File: src/rtl/sram_arb_pkg.sv
// Shared types and default widths for the SRAM port arbiter.
// The arbiter FSM walks StIdle -> StActive -> StRelease for every access.
package sram_arb_pkg;

    typedef enum logic [1:0] {
        StIdle,
        StActive,
        StRelease
    } arb_state_t;

    localparam int unsigned DefAddrW = 18;
    localparam int unsigned DefDataW = 16;

endpackage

File: src/rtl/sram_rr_picker.sv
// Combinational round-robin search: the first set request at or after rr_ptr, wrapping
// around to port 0.
module sram_rr_picker #(
    parameter int unsigned NUM_PORTS = 3
) (
    input  logic [NUM_PORTS-1:0]         req,
    input  logic [$clog2(NUM_PORTS)-1:0] rr_ptr,
    output logic [$clog2(NUM_PORTS)-1:0] winner,
    output logic                         any
);

    localparam int unsigned PtrW = $clog2(NUM_PORTS);

    always_comb begin
        winner = '0;
        any    = 1'b0;
        // Ports at or above the pointer win over the wrapped-around ones.
        for (int unsigned i = 0; i < NUM_PORTS; i++) begin
            if (!any && req[i] && (i >= 32'(rr_ptr))) begin
                any    = 1'b1;
                winner = PtrW'(i);
            end
        end
        for (int unsigned i = 0; i < NUM_PORTS; i++) begin
            if (!any && req[i]) begin
                any    = 1'b1;
                winner = PtrW'(i);
            end
        end
    end

endmodule

File: src/rtl/sram_port_arbiter.sv
// Shares one asynchronous-SRAM controller among NUM_PORTS requesters: round-robin grant,
// one access at a time, with read data, ack or timeout error returned to the winner.
module sram_port_arbiter
    import sram_arb_pkg::*;
#(
    parameter int unsigned NUM_PORTS      = 3,
    parameter int unsigned ADDR_W         = DefAddrW,
    parameter int unsigned DATA_W         = DefDataW,
    parameter int unsigned TIMEOUT_CYCLES = 64
) (
    input  logic                         clk,
    input  logic                         rst,
    input  logic [NUM_PORTS-1:0]         req,
    input  logic [NUM_PORTS-1:0]         we,
    input  logic [NUM_PORTS*ADDR_W-1:0]  addr,
    input  logic [NUM_PORTS*DATA_W-1:0]  wdata,
    output logic [NUM_PORTS-1:0]         ack,
    output logic [NUM_PORTS-1:0]         err,
    output logic [DATA_W-1:0]            rdata,
    output logic [$clog2(NUM_PORTS)-1:0] grant_id,
    output logic                         mem_rd_en,
    output logic                         mem_wr_en,
    output logic [ADDR_W-1:0]            mem_addr,
    output logic [DATA_W-1:0]            mem_wdata,
    input  logic                         mem_rd_valid,
    input  logic                         mem_wr_valid,
    input  logic [DATA_W-1:0]            mem_rdata,
    input  logic                         mem_busy
);

    localparam int unsigned PtrW = $clog2(NUM_PORTS);
    localparam int unsigned CntW = $clog2(TIMEOUT_CYCLES + 1);
    localparam logic [CntW-1:0] CntLast = CntW'(TIMEOUT_CYCLES - 1);
    localparam logic [CntW-1:0] CntMax  = CntW'(TIMEOUT_CYCLES);
    localparam logic [PtrW-1:0] PtrLast = PtrW'(NUM_PORTS - 1);

    arb_state_t            state;
    logic [PtrW-1:0]       rr_ptr;
    logic [PtrW-1:0]       winner;
    logic                  any;
    logic                  cur_we;
    logic                  done;
    logic [CntW-1:0]       cnt;
    logic [ADDR_W-1:0]     win_addr;
    logic [DATA_W-1:0]     win_wdata;
    logic                  win_we;
    logic [NUM_PORTS-1:0]  grant_onehot;

    sram_rr_picker #(
        .NUM_PORTS(NUM_PORTS)
    ) u_picker (
        .req   (req),
        .rr_ptr(rr_ptr),
        .winner(winner),
        .any   (any)
    );

    always_comb begin
        win_addr  = '0;
        win_wdata = '0;
        win_we    = 1'b0;
        for (int unsigned k = 0; k < NUM_PORTS; k++) begin
            if (winner == PtrW'(k)) begin
                win_addr  = addr[k*ADDR_W +: ADDR_W];
                win_wdata = wdata[k*DATA_W +: DATA_W];
                win_we    = we[k];
            end
        end
    end

    assign grant_onehot = NUM_PORTS'(1) << grant_id;
    // Only the valid matching the issued direction completes the access.
    assign done = cur_we ? mem_wr_valid : mem_rd_valid;

    always_ff @(posedge clk) begin
        if (rst) begin
            state     <= StIdle;
            rr_ptr    <= '0;
            cnt       <= '0;
            cur_we    <= 1'b0;
            ack       <= '0;
            err       <= '0;
            rdata     <= '0;
            grant_id  <= '0;
            mem_rd_en <= 1'b0;
            mem_wr_en <= 1'b0;
            mem_addr  <= '0;
            mem_wdata <= '0;
        end else begin
            ack <= '0;
            err <= '0;
            case (state)
                StIdle: begin
                    if (any && !mem_busy) begin
                        grant_id  <= winner;
                        rr_ptr    <= (winner == PtrLast) ? '0 : winner + 1'b1;
                        mem_addr  <= win_addr;
                        mem_wdata <= win_wdata;
                        cur_we    <= win_we;
                        mem_rd_en <= !win_we;
                        mem_wr_en <= win_we;
                        cnt       <= '0;
                        state     <= StActive;
                    end
                end
                StActive: begin
                    if (cnt != CntMax) begin
                        cnt <= cnt + 1'b1;
                    end
                    if (done) begin
                        if (!cur_we) begin
                            rdata <= mem_rdata;
                        end
                        ack       <= grant_onehot;
                        mem_rd_en <= 1'b0;
                        mem_wr_en <= 1'b0;
                        state     <= StRelease;
                    end else if (cnt == CntLast) begin
                        err       <= grant_onehot;
                        mem_rd_en <= 1'b0;
                        mem_wr_en <= 1'b0;
                        state     <= StRelease;
                    end
                end
                StRelease: begin
                    if (!mem_busy) begin
                        state <= StIdle;
                    end
                end
                default: state <= StIdle;
            endcase
        end
    end

endmodule

File: config.mk
export PLATFORM = asap7
export DESIGN_NAME = sram_port_arbiter
export DESIGN_NICKNAME = d
export VERILOG_FILES = /design/src/rtl/sram_arb_pkg.sv /design/src/rtl/sram_rr_picker.sv /design/src/rtl/sram_port_arbiter.sv
export SDC_FILE = /design/constraint.sdc
export NUM_CORES = 1
export LEC_CHECK = 0
export ABC_AREA = 0
export ABC_CLOCK_PERIOD_IN_PS = 290
export BUFFER_PORTS_ARGS = -buffer_cell BUFx4_ASAP7_75t_R
export CAP_MARGIN = 10
export CORE_AREA = 1 1 13 10.8
export CORNER = TC
export CTS_CLUSTER_DIAMETER = 25
export DETAILED_ROUTE_END_ITERATION = 8
export DIE_AREA = 0 0 14 11.8
export PLACE_DENSITY = 0.88
export REMOVE_ABC_BUFFERS = 1
export SLEW_MARGIN = 10
export SYNTH_ARGS = -nofsm -noshare
export SYNTH_HDL_FRONTEND = slang
export SYNTH_SLANG_ARGS = --single-unit
export TNS_END_PERCENT = 50
File: constraint.sdc
# times in ps, capacitances in fF
create_clock -name clk -period 290 [get_ports clk]
set_input_delay 87 -clock clk [delete_from_list [all_inputs] [get_ports clk]]
set_output_delay 87 -clock clk [all_outputs]
set_load 10 [all_outputs]
File: asap7_excerpts/config.mk
# From asap7/config.mk (excerpt)
# A value set with ?= is a default, which the design's own settings replace.
export DONT_USE_CELLS          = *x1p*_ASAP7* *xp*_ASAP7*
export DONT_USE_CELLS          += SDF* ICG*
export PLACE_DENSITY ?= 0.60
export MIN_ROUTING_LAYER       ?= M2
export MIN_CLK_ROUTING_LAYER   ?= M4
export MAX_ROUTING_LAYER       ?= M7
File: asap7_excerpts/tech.lef
# From asap7/lef/asap7_tech_1x_201209.lef (excerpt)
LAYER M2
  TYPE ROUTING ;
  DIRECTION HORIZONTAL ;
  WIDTH 0.018 ;
  PITCH 0.045 0.036 ;
END M2
LAYER M3
  TYPE ROUTING ;
  DIRECTION VERTICAL ;
  PITCH 0.036 ;
  WIDTH 0.018 ;
END M3
LAYER M4
  TYPE ROUTING ;
  DIRECTION HORIZONTAL ;
  PITCH 0.048 ;
  WIDTH 0.024 ;
END M4
LAYER M5
  TYPE ROUTING ;
  DIRECTION VERTICAL ;
  PITCH 0.048 ;
  WIDTH 0.024 ;
END M5
LAYER M6
  TYPE ROUTING ;
  DIRECTION HORIZONTAL ;
  PITCH 0.064 ;
  WIDTH 0.032 ;
END M6
LAYER M7
  TYPE ROUTING ;
  DIRECTION VERTICAL ;
  PITCH 0.064 ;
  WIDTH 0.032 ;
  TYPE ROUTING ;
  DIRECTION VERTICAL ;
END M7
# From asap7/lef/asap7sc7p5t_28_R_1x_220121a.lef (excerpt)
SITE asap7sc7p5t
  CLASS CORE ;
  SIZE 0.054 BY 0.270 ;
END asap7sc7p5t
File: asap7_excerpts/setRC.tcl
# From asap7/setRC.tcl (excerpt)
# kohm/um and fF/um, for estimates until the routed wires are extracted.
set_layer_rc -layer M2 -resistance 4.62311E-02 -capacitance 1.84542E-01
set_layer_rc -layer M3 -resistance 3.63251E-02 -capacitance 1.53955E-01
set_layer_rc -layer M4 -resistance 2.03083E-02 -capacitance 1.89434E-01
set_layer_rc -layer M5 -resistance 1.93005E-02 -capacitance 1.71593E-01
set_layer_rc -layer M6 -resistance 1.18619E-02 -capacitance 1.76146E-01
set_layer_rc -layer M7 -resistance 1.25311E-02 -capacitance 1.47030E-01
set_wire_rc -signal -resistance 3.23151E-02 -capacitance 1.73323E-01
set_wire_rc -clock -resistance 5.13971E-02 -capacitance 1.44549E-01
File: asap7_excerpts/cells.lib
/* Parts of the Liberty data used for synthesis and timing (excerpt, values as in the source). It
   holds, for a selection of cell families, the type with the most instances after synthesis. It
   also covers part of the worst setup path after layout. Delay tables are given for some arcs of
   that path, cut to the rows and columns near its slews and loads. Further tables are examples,
   with their first few index points only. Units and nominal conditions, the same in each file, are
   given once. Other cells, attributes and tables are omitted. */
/* asap7/lib/NLDM/asap7sc7p5t_INVBUF_RVT_TT_nldm_220122.lib.gz */
library (asap7sc7p5t_INVBUF_RVT_TT_nldm_211120) {
  delay_model : table_lookup;
  capacitive_load_unit (1,ff);
  leakage_power_unit : "1pW";
  time_unit : "1ps";
  voltage_unit : "1V";
  input_threshold_pct_fall : 50;
  input_threshold_pct_rise : 50;
  nom_temperature : 25;
  nom_voltage : 0.7;
  output_threshold_pct_fall : 50;
  output_threshold_pct_rise : 50;
  slew_lower_threshold_pct_fall : 10;
  slew_lower_threshold_pct_rise : 10;
  slew_upper_threshold_pct_fall : 90;
  slew_upper_threshold_pct_rise : 90;
  operating_conditions (PVT_0P7V_25C) {
    process : 1;
    temperature : 25;
    voltage : 0.7;
  }
  lu_table_template (delay_template_7x7_x1) {
    variable_1 : input_net_transition;
    variable_2 : total_output_net_capacitance;
  }
  cell (BUFx2_ASAP7_75t_R) {
    area : 0.0729;
    leakage_power () {
      value : 136.426;
    }
    pin (Y) {
      direction : output;
      function : "A";
    }
    pin (A) {
      direction : input;
      capacitance : 0.534279;
    }
  }
  cell (BUFx4_ASAP7_75t_R) {
    area : 0.10206;
    pin (Y) {
      direction : output;
      function : "A";
      timing () {
        related_pin : "A";
        timing_sense : positive_unate;
        timing_type : combinational;
        cell_rise (delay_template_7x7_x1) {
          index_1 ("10, 20");
          index_2 ("2.88, 5.76, 11.52");
          values ( \
            "25.4088, 29.4016, 35.8348", \
            "28.9771, 32.7854, 39.2986" \
          );
        }
      }
    }
    pin (A) {
      direction : input;
      capacitance : 0.538751;
    }
  }
  cell (INVx1_ASAP7_75t_R) {
    area : 0.04374;
    leakage_power () {
      value : 51.1588;
    }
    pin (Y) {
      direction : output;
      function : "!A";
    }
    pin (A) {
      direction : input;
      capacitance : 0.619928;
    }
  }
  cell (INVx8_ASAP7_75t_R) {
    area : 0.1458;
    pin (Y) {
      direction : output;
      function : "!A";
      timing () {
        related_pin : "A";
        timing_sense : negative_unate;
        timing_type : combinational;
        cell_rise (delay_template_7x7_x1) {
          index_1 ("40, 80");
          index_2 ("5.76, 11.52");
          values ( \
            "15.2626, 20.4394", \
            "20.4107, 27.5609" \
          );
        }
      }
    }
    pin (A) {
      direction : input;
      capacitance : 4.61057;
    }
  }
}
/* asap7/lib/NLDM/asap7sc7p5t_OA_RVT_TT_nldm_211120.lib.gz */
library (asap7sc7p5t_OA_RVT_TT_nldm_211120) {
  power_lut_template (power_template_7x7_x1) {
    variable_1 : input_transition_time;
    variable_2 : total_output_net_capacitance;
  }
  cell (OA21x2_ASAP7_75t_R) {
    area : 0.10206;
    leakage_power () {
      value : 177.822;
    }
    pin (Y) {
      direction : output;
      function : "(A1 * B) + (A2 * B)";
      internal_power () {
        related_pin : "B";
        when : "(!A1 * A2)";
        rise_power (power_template_7x7_x1) {
          index_1 ("5, 10, 20");
          index_2 ("1.44, 2.88");
          values ( \
            "0.171632, 0.179926", \
            "0.167973, 0.176017", \
            "0.163838, 0.167562" \
          );
        }
      }
    }
    pin (A1) {
      direction : input;
      capacitance : 0.554684;
    }
    pin (A2) {
      direction : input;
      capacitance : 0.584891;
    }
    pin (B) {
      direction : input;
      capacitance : 0.572654;
    }
  }
}
/* asap7/lib/NLDM/asap7sc7p5t_SEQ_RVT_TT_nldm_220123.lib */
library (asap7sc7p5t_SEQ_RVT_TT_nldm_220123) {
  lu_table_template (delay_template_7x7) {
    variable_1 : input_net_transition;
    variable_2 : total_output_net_capacitance;
  }
  power_lut_template (passive_power_template_7x1) {
    variable_1 : input_transition_time;
  }
  cell (DFFHQNx1_ASAP7_75t_R) {
    area : 0.2916;
    leakage_power () {
      value : 229.737;
    }
    pin (QN) {
      direction : output;
      function : "IQN";
    }
    pin (CLK) {
      direction : input;
      capacitance : 0.474736;
      internal_power () {
        when : "(!D * !QN)";
        fall_power (passive_power_template_7x1) {
          index_1 ("5, 10");
          values ( \
            "0.573837, 0.570405" \
          );
        }
      }
    }
    pin (D) {
      direction : input;
      capacitance : 0.558822;
    }
    ff (IQN,IQNN) {
      clocked_on : "CLK";
      next_state : "!D";
    }
  }
  cell (DFFHQNx2_ASAP7_75t_R) {
    area : 0.30618;
    pin (QN) {
      direction : output;
      function : "IQN";
      timing () {
        related_pin : "CLK";
        timing_sense : non_unate;
        timing_type : rising_edge;
        cell_fall (delay_template_7x7) {
          index_1 ("20, 40");
          index_2 ("2.88, 5.76, 11.52");
          values ( \
            "68.0518, 77.445, 91.1746", \
            "73.7106, 83.1076, 96.8401" \
          );
        }
      }
    }
    pin (CLK) {
      direction : input;
      capacitance : 0.474859;
    }
    pin (D) {
      direction : input;
      capacitance : 0.559029;
    }
    ff (IQN,IQNN) {
      clocked_on : "CLK";
      next_state : "!D";
    }
  }
}
/* asap7/lib/NLDM/asap7sc7p5t_SIMPLE_RVT_TT_nldm_211120.lib.gz */
library (asap7sc7p5t_SIMPLE_RVT_TT_nldm_211120) {
  cell (AND2x2_ASAP7_75t_R) {
    area : 0.08748;
    leakage_power () {
      value : 149.786;
    }
    pin (Y) {
      direction : output;
      function : "(A * B)";
    }
    pin (A) {
      direction : input;
      capacitance : 0.483326;
    }
    pin (B) {
      direction : input;
      capacitance : 0.526322;
    }
  }
}
# After elaboration in Yosys (flattened, before gate mapping)
# Cells that the tools add are included.
# W data, S select, Z words.
classes:
  n_div: 0
  magnitude_cmp: 3
  n_eq_ne: 10
  n_reduce_logical: 26
  shifts: 1
  bitwise_logic: 4
  mux: 36
  n_mul: 0
  add_sub_neg: 2
ops:
  columns: ["op", "n"]
  rows:
  - ["$mux W18", 3]
  - ["$mux W16", 3]
  - ["$mux W2", 9]
  - ["$mux W1", 15]
  - ["$mux W7", 2]
  - ["$pmux W7 S2", 1]
  - ["$reduce_and A3 Y1", 4]
  - ["$logic_and A1 B1 Y1", 9]
  - ["$add A7 B1 Y7 const B", 1]
  - ["$eq A7 B6 Y1 const B", 1]
  - ["$logic_not A1 Y1", 7]
  - ["$ne A7 B7 Y1 const B", 1]
  - ["$ne A2 B2 Y1 const B", 3]
  - ["$pmux W2 S3", 1]
  - ["$eq A2 B1 Y1 const B", 2]
  - ["$eq A2 B2 Y1 const B", 2]
  - ["$ge A1 B2 Y1 const A", 2]
  - ["$logic_not A2 Y1", 2]
  - ["$not A1 Y1", 4]
  - ["$pmux W1 S2", 2]
  - ["$reduce_or A4 Y1", 1]
  - ["$ne A3 B3 Y1 const B", 1]
  - ["$reduce_or A3 Y1", 1]
  - ["$shl A1 B2 Y3 const A", 1]
  - ["4 further kinds", 4]
totals:
  mem_count: 0
  rom_bits: 0
  elab_cells: 94
  mem_bits_rw: 0
  output_inout_bits: 60
  input_bits: 129
  reg_bits: 72
  latchBits: 0

# Longest topological paths before layout
depth:
  ltp_word: 27
  depth_mapped: 8
  ltp_nobuf: 5

# Modules after synthesis
# A second synthesis with hierarchy kept.
hier_totals:
  cells_unflattened: 428
  hier_area_um2: 53.334
modules_own_cells:
  columns: ["module", "cells_per_inst", "instances", "area_per_inst_um2", "seq_area_each_um2"]
  rows:
  - ["sram_port_arbiter", 419, 1, 52.473, 20.995]
  - ["sram_rr_picker", 9, 1, 0.860, 0.000]

# Least setup slack after synthesis
# No wires, ideal clock.
synth_path:
  path_type: "input-to-reg"
  from: "input req[1]"
  to: "register cur_we"
  path_stages: 6
  setup_ps: 18.0
  t_required_ps: 272.0
  arrival_time_ps: 253.5
  n_path_buf: 2
  setup_slack_ps: 18.5
  cell_sequence: "OR3x1 AND2x2 NAND3x2 BUFx2 BUFx2 OA21x2"
synth_between:
  elab_chain_cells: 20
  word_cells_on_any_way: 29
  cone_classes: "2 x eq/ne; 13 x mux; 14 x reduce/logical"
synth_lines:
  columns: ["element", "line", "source"]
  rows:
  - ["start, declared", "sram_port_arbiter.sv:13", "input logic [NUM_PORTS-1:0] req,"]
  - ["$logic_and A1 B1 Y1 (2 in a row)", "sram_rr_picker.sv:19", "if (!any && req[i] && (i >= 32'(rr_ptr))) begin"]
  - ["$mux W1", "sram_rr_picker.sv:19", null]
  - ["$logic_not A1 Y1", "sram_rr_picker.sv:19", null]
  - ["$logic_and A1 B1 Y1 (2 in a row)", "sram_rr_picker.sv:19", null]
  - ["$mux W1", "sram_rr_picker.sv:19", null]
  - ["$logic_not A1 Y1", "sram_rr_picker.sv:25", "if (!any && req[i]) begin"]
  - ["$logic_and A1 B1 Y1", "sram_rr_picker.sv:25", null]
  - ["$mux W1", "sram_rr_picker.sv:25", null]
  - ["$logic_not A1 Y1", "sram_rr_picker.sv:25", null]
  - ["$logic_and A1 B1 Y1", "sram_rr_picker.sv:25", null]
  - ["$mux W1", "sram_rr_picker.sv:25", null]
  - ["$logic_not A1 Y1", "sram_rr_picker.sv:25", null]
  - ["$logic_and A1 B1 Y1", "sram_rr_picker.sv:25", null]
  - ["$mux W2", "sram_rr_picker.sv:25", null]
  - ["$logic_not A2 Y1", "sram_port_arbiter.sv:63", "if (winner == PtrW'(k)) begin"]
  - ["$mux W1 (3 in a row)", "sram_port_arbiter.sv:63", null]
  - ["end signal, assigned", "sram_port_arbiter.sv:99", "cur_we <= win_we;"]
  - ["end, declared", "sram_port_arbiter.sv:41", "logic cur_we;"]
# Several ways; a longest one is shown, not always the timed one.
# A chain may end at the register's enable or synchronous reset.

# Use of the excerpt's cells after synthesis
synth_cell_usage:
  columns: ["cell", "n", "area_um2"]
  rows:
  - ["INVx1", 73, 3.193]
  - ["DFFHQNx1", 71, 20.704]
  - ["OA21x2", 44, 4.491]
  - ["AND2x2", 41, 3.587]
  - ["BUFx2", 26, 1.895]
  - ["INVx8", 1, 0.146]
  - ["other types (27)", 176, 20.908]
  - ["all cells", 432, 54.923]

# Slew, load and delay along the final worst setup path
# Loads are pin plus wire capacitance. Wire resistance can move a delay away from a plain table lookup.
layout_launch:
  path_type: "reg-to-output"
  launch_clock_arrival_ps: 62.6
layout_arcs:
  columns: ["cell", "pins", "edges", "input_wire_delay_ps", "input_transition_ps", "fanout", "load_fF", "cell_delay_ps"]
  rows:
  - ["DFFHQNx2", "CLK->QN", "rise->fall", 0.0, 23.1, 2, 5.62, 77.5]
  - ["INVx8", "A->Y", "fall->rise", 0.7, 41.0, 7, 5.39, 14.9]
  - ["BUFx4", "A->Y", "rise->rise", 0.4, 16.8, 1, 10.68, 36.0]
layout_capture:
  arrival_time_ps: 194.4
  t_required_ps: 203.0
  setup_slack_ps: 8.6

==> flow_metrics.env <==
export IMPL_fin_crit_sh_pct=97.05
export IMPL_track_usage_pct=10.51
export IMPL_cts_buffers=9
export IMPL_htreeDepth=3
export IMPL_critPathTopFamily="flip-flops"
export IMPL_grt_setup_unrepaired="no"
export IMPL_synthArstFlopShare_pct=0
export IMPL_hold_ws_ps=58.61
export IMPL_tns_ps=0
export IMPL_synthFlopType="DFFHQNx1"
export IMPL_timing_final_ws_setup_ps=8.569
export IMPL_required_ps=203
export IMPL_setup_viol_count_final=0
export IMPL_ant_nets=0
export IMPL_hold_path_class="flip-flop to flip-flop"
export IMPL_syn2layout_area_growth_pct=42.61
export IMPL_hpwlAfterDp_um=1114
export IMPL_yosysWarnings=1
export IMPL_drcViolationCount=0
export IMPL_total_leakage_power_nw=77.41
export IMPL_worstMarginPinSlew_ps=107.1
export IMPL_clk_latency_ps=64
export IMPL_yosysTopAreaCell="DFFHQNx1"
export IMPL_cts_tree="built"
export IMPL_dieArea_um2=165.2
export IMPL_cts_hold_buffers=0
export IMPL_top_usage_layer="M2"
export IMPL_nets=749
export IMPL_clk_pin_slew_worst_paths_ps=23
export IMPL_layout_common_cells="197 x BUFx4, 72 x INVx1, 70 x DFFHQNx1, 44 x OA21x2, 41 x AND2x2"
export IMPL_ctsLongestPathBuffers=2
export IMPL_drt_wirelength_per_cell_um=2.013
export IMPL_root_buffer="BUFx4"
export IMPL_slowest_stage="DFFHQNx2"
export IMPL_grt_pass1_wl_um=2246
export IMPL_grt_m4_usage_pct=6.477
export IMPL_vias_per_cell=7.066
export IMPL_grt_overflow=0
export IMPL_die_width_um=14
export IMPL_port_buffers=188
export IMPL_core_um2=116.0
export IMPL_skew_ps=4.179
export IMPL_firstDrtPassIters=4
export IMPL_synth_top_cell_area_share_pct=37.70
export IMPL_drt_initial_drc_count=89
export IMPL_max_clock_freq_mhz=3553
export IMPL_synth_area_leaders="DFFHQNx1 38%, OA21x2 8.2%, AND2x2 6.5%, INVx1 5.8%, AO222x2 5.4%"
export IMPL_max_cap_violations=0
export IMPL_ir_drop_mv=4.181
export IMPL_io_pins=189
export IMPL_grt_pass1_vias=5010
export IMPL_startpoint_type="flip-flop"
export IMPL_p_total_w=0.0009233
export IMPL_drive_above_1_share_pct=57.76
export IMPL_final_hold_viol_count=0
export IMPL_avgSynthCellArea_um2=0.1271
export IMPL_crit_chain="INVx8 -> BUFx4"
export IMPL_final_common_cell="BUFx4"
export IMPL_arrival_ps=194
export IMPL_start_util_pct=47.35
export IMPL_ys_seq_area_share_pct=37.70
export IMPL_instances_no_fill=697
export IMPL_syn_area_um2=54.92
export IMPL_placedCellCount=679
export IMPL_diodes=0
export IMPL_drt_wl_total_um=1403
export IMPL_ys_seq_elements=71
export IMPL_critPathKind="flip-flop to primary output"
export IMPL_synthCells=432
export IMPL_m2_usage_pct=21.31
export IMPL_row_count=36
export IMPL_cp_max_fo=7
export IMPL_relSlewSlack_pct=66.53
export IMPL_ys_types=33
export IMPL_m3_usage_pct=20.27
export IMPL_period_needed_ps=281.4
export IMPL_numClockSinks=71
export IMPL_grt_max_degree=28
export IMPL_powerDensity_mw_per_mm2=11790
export IMPL_die_y_um=11.80
export IMPL_status="finished, final reports clean"
export IMPL_cp_num_buf_inv=2
export IMPL_globalplace_congestion=0.5926
export IMPL_pre_cts_slack_ps=-6.317
export IMPL_maxSlewViolCount=0
export IMPL_end_kind="primary output"
export IMPL_vias=4925
export IMPL_crit_path_max_incr_delay_ps=78
==> repair_timing <==
action | 4_1_cts | 5_1_grt
setup buffers | 1 | 1
gates cloned | 0 | 0
setup endpoints to repair | 1 | 1
hold endpoints to repair | 0 | 0
gates resized for setup | 1 | 0
==> power breakdown <==
group          internal, W  switching, W  total, W
combinational     0.000152      0.000169  0.000321
clock             0.000159      0.000111  0.000270
sequential        0.000323    0.00000910  0.000332
total             0.000634      0.000290  0.000923
==> cell families (layout without fill, tap and decap cells) <==
group	count (synthesis)	count (layout)	share of synthesized area (%)
AO/OA/AOI/OAI	155	155	34.32
buffers and inverters	109	302	11.49
AND/OR/NAND/NOR	97	97	16.49
flip-flops	71	71	37.70
==> worst reg2reg max path: stages (launching register included) <==
cell	delay, ps
DFFHQNx2	78
BUFx3	34
AND3x1	19
OA21x2	31
BUFx6f	28
AO222x2	52
OA21x2	25
==> synth_stat cells, types with 3 or more instances <==
library cell	number
AND2x2	41
AND3x1	28
AO21x1	21
AO221x1	19
AO222x2	17
AO22x1	17
AOI21x1	3
BUFx2	26
BUFx3	6
DFFHQNx1	71
INVx1	73
NAND2x1	4
NOR2x1	8
OA211x2	23
OA21x2	44
OAI21x1	4
OR3x1	3
OR4x1	4
==> through the flow <==
stage,utilization [%],area (µm²)
2_1_floorplan,-,51.95
3_3_place_gp,65.21,75.64
3_5_place_dp,65.21,75.64
4_1_cts,67.45,78.24
5_1_grt,67.52,78.32
6_report,67.52,78.32
==> worst paths after layout <==
kind               startpoint      endpoint  slack (ps)  cells past startpoint
setup / recovery    rr_ptr[1]   grant_id[0]           9                      2
hold / removal    grant_id[1]        ack[0]          59                      1
setup reg to reg    rr_ptr[1]  mem_wdata[0]          23                      6
hold reg to reg   grant_id[1]        ack[0]          59                      1
==> area by class of cell <==
| type | count | area, µm² |
|---|---|---|
| multi-input cells | 252 | 27.91 |
| well taps | 72 | 2.100 |
| clock inverters | 3 | 0.2916 |
| clock buffers | 13 | 2.202 |
| repair buffers | 212 | 21.75 |
| flip-flops and latches | 71 | 20.72 |
| fillers | 584 | 37.67 |
| inverters | 74 | 3.353 |
==> flip-flops by register name, indices dropped and copies added, names as in the netlist <==
| register | count |
|---|---|
| mem_addr | 18 |
| grant_id | 1 |
| cur_we | 1 |
| state | 2 |
| ack | 3 |
| mem_wdata | 16 |
| err | 3 |
| rr_ptr | 2 |
| cnt | 7 |
| mem_wr_en | 1 |
| rdata | 16 |
| mem_rd_en | 1 |
==> metal layers <==
layer | vias to the layer above | routed length, µm
M2 | 2541 | 495
M4 | 100 | 187
M1 | 1911 | -
M6 | 0 | 0
M3 | 373 | 636
M7 | - | 0
M5 | 0 | 82
No activity file was read; power rests on OpenSTA's default activity.
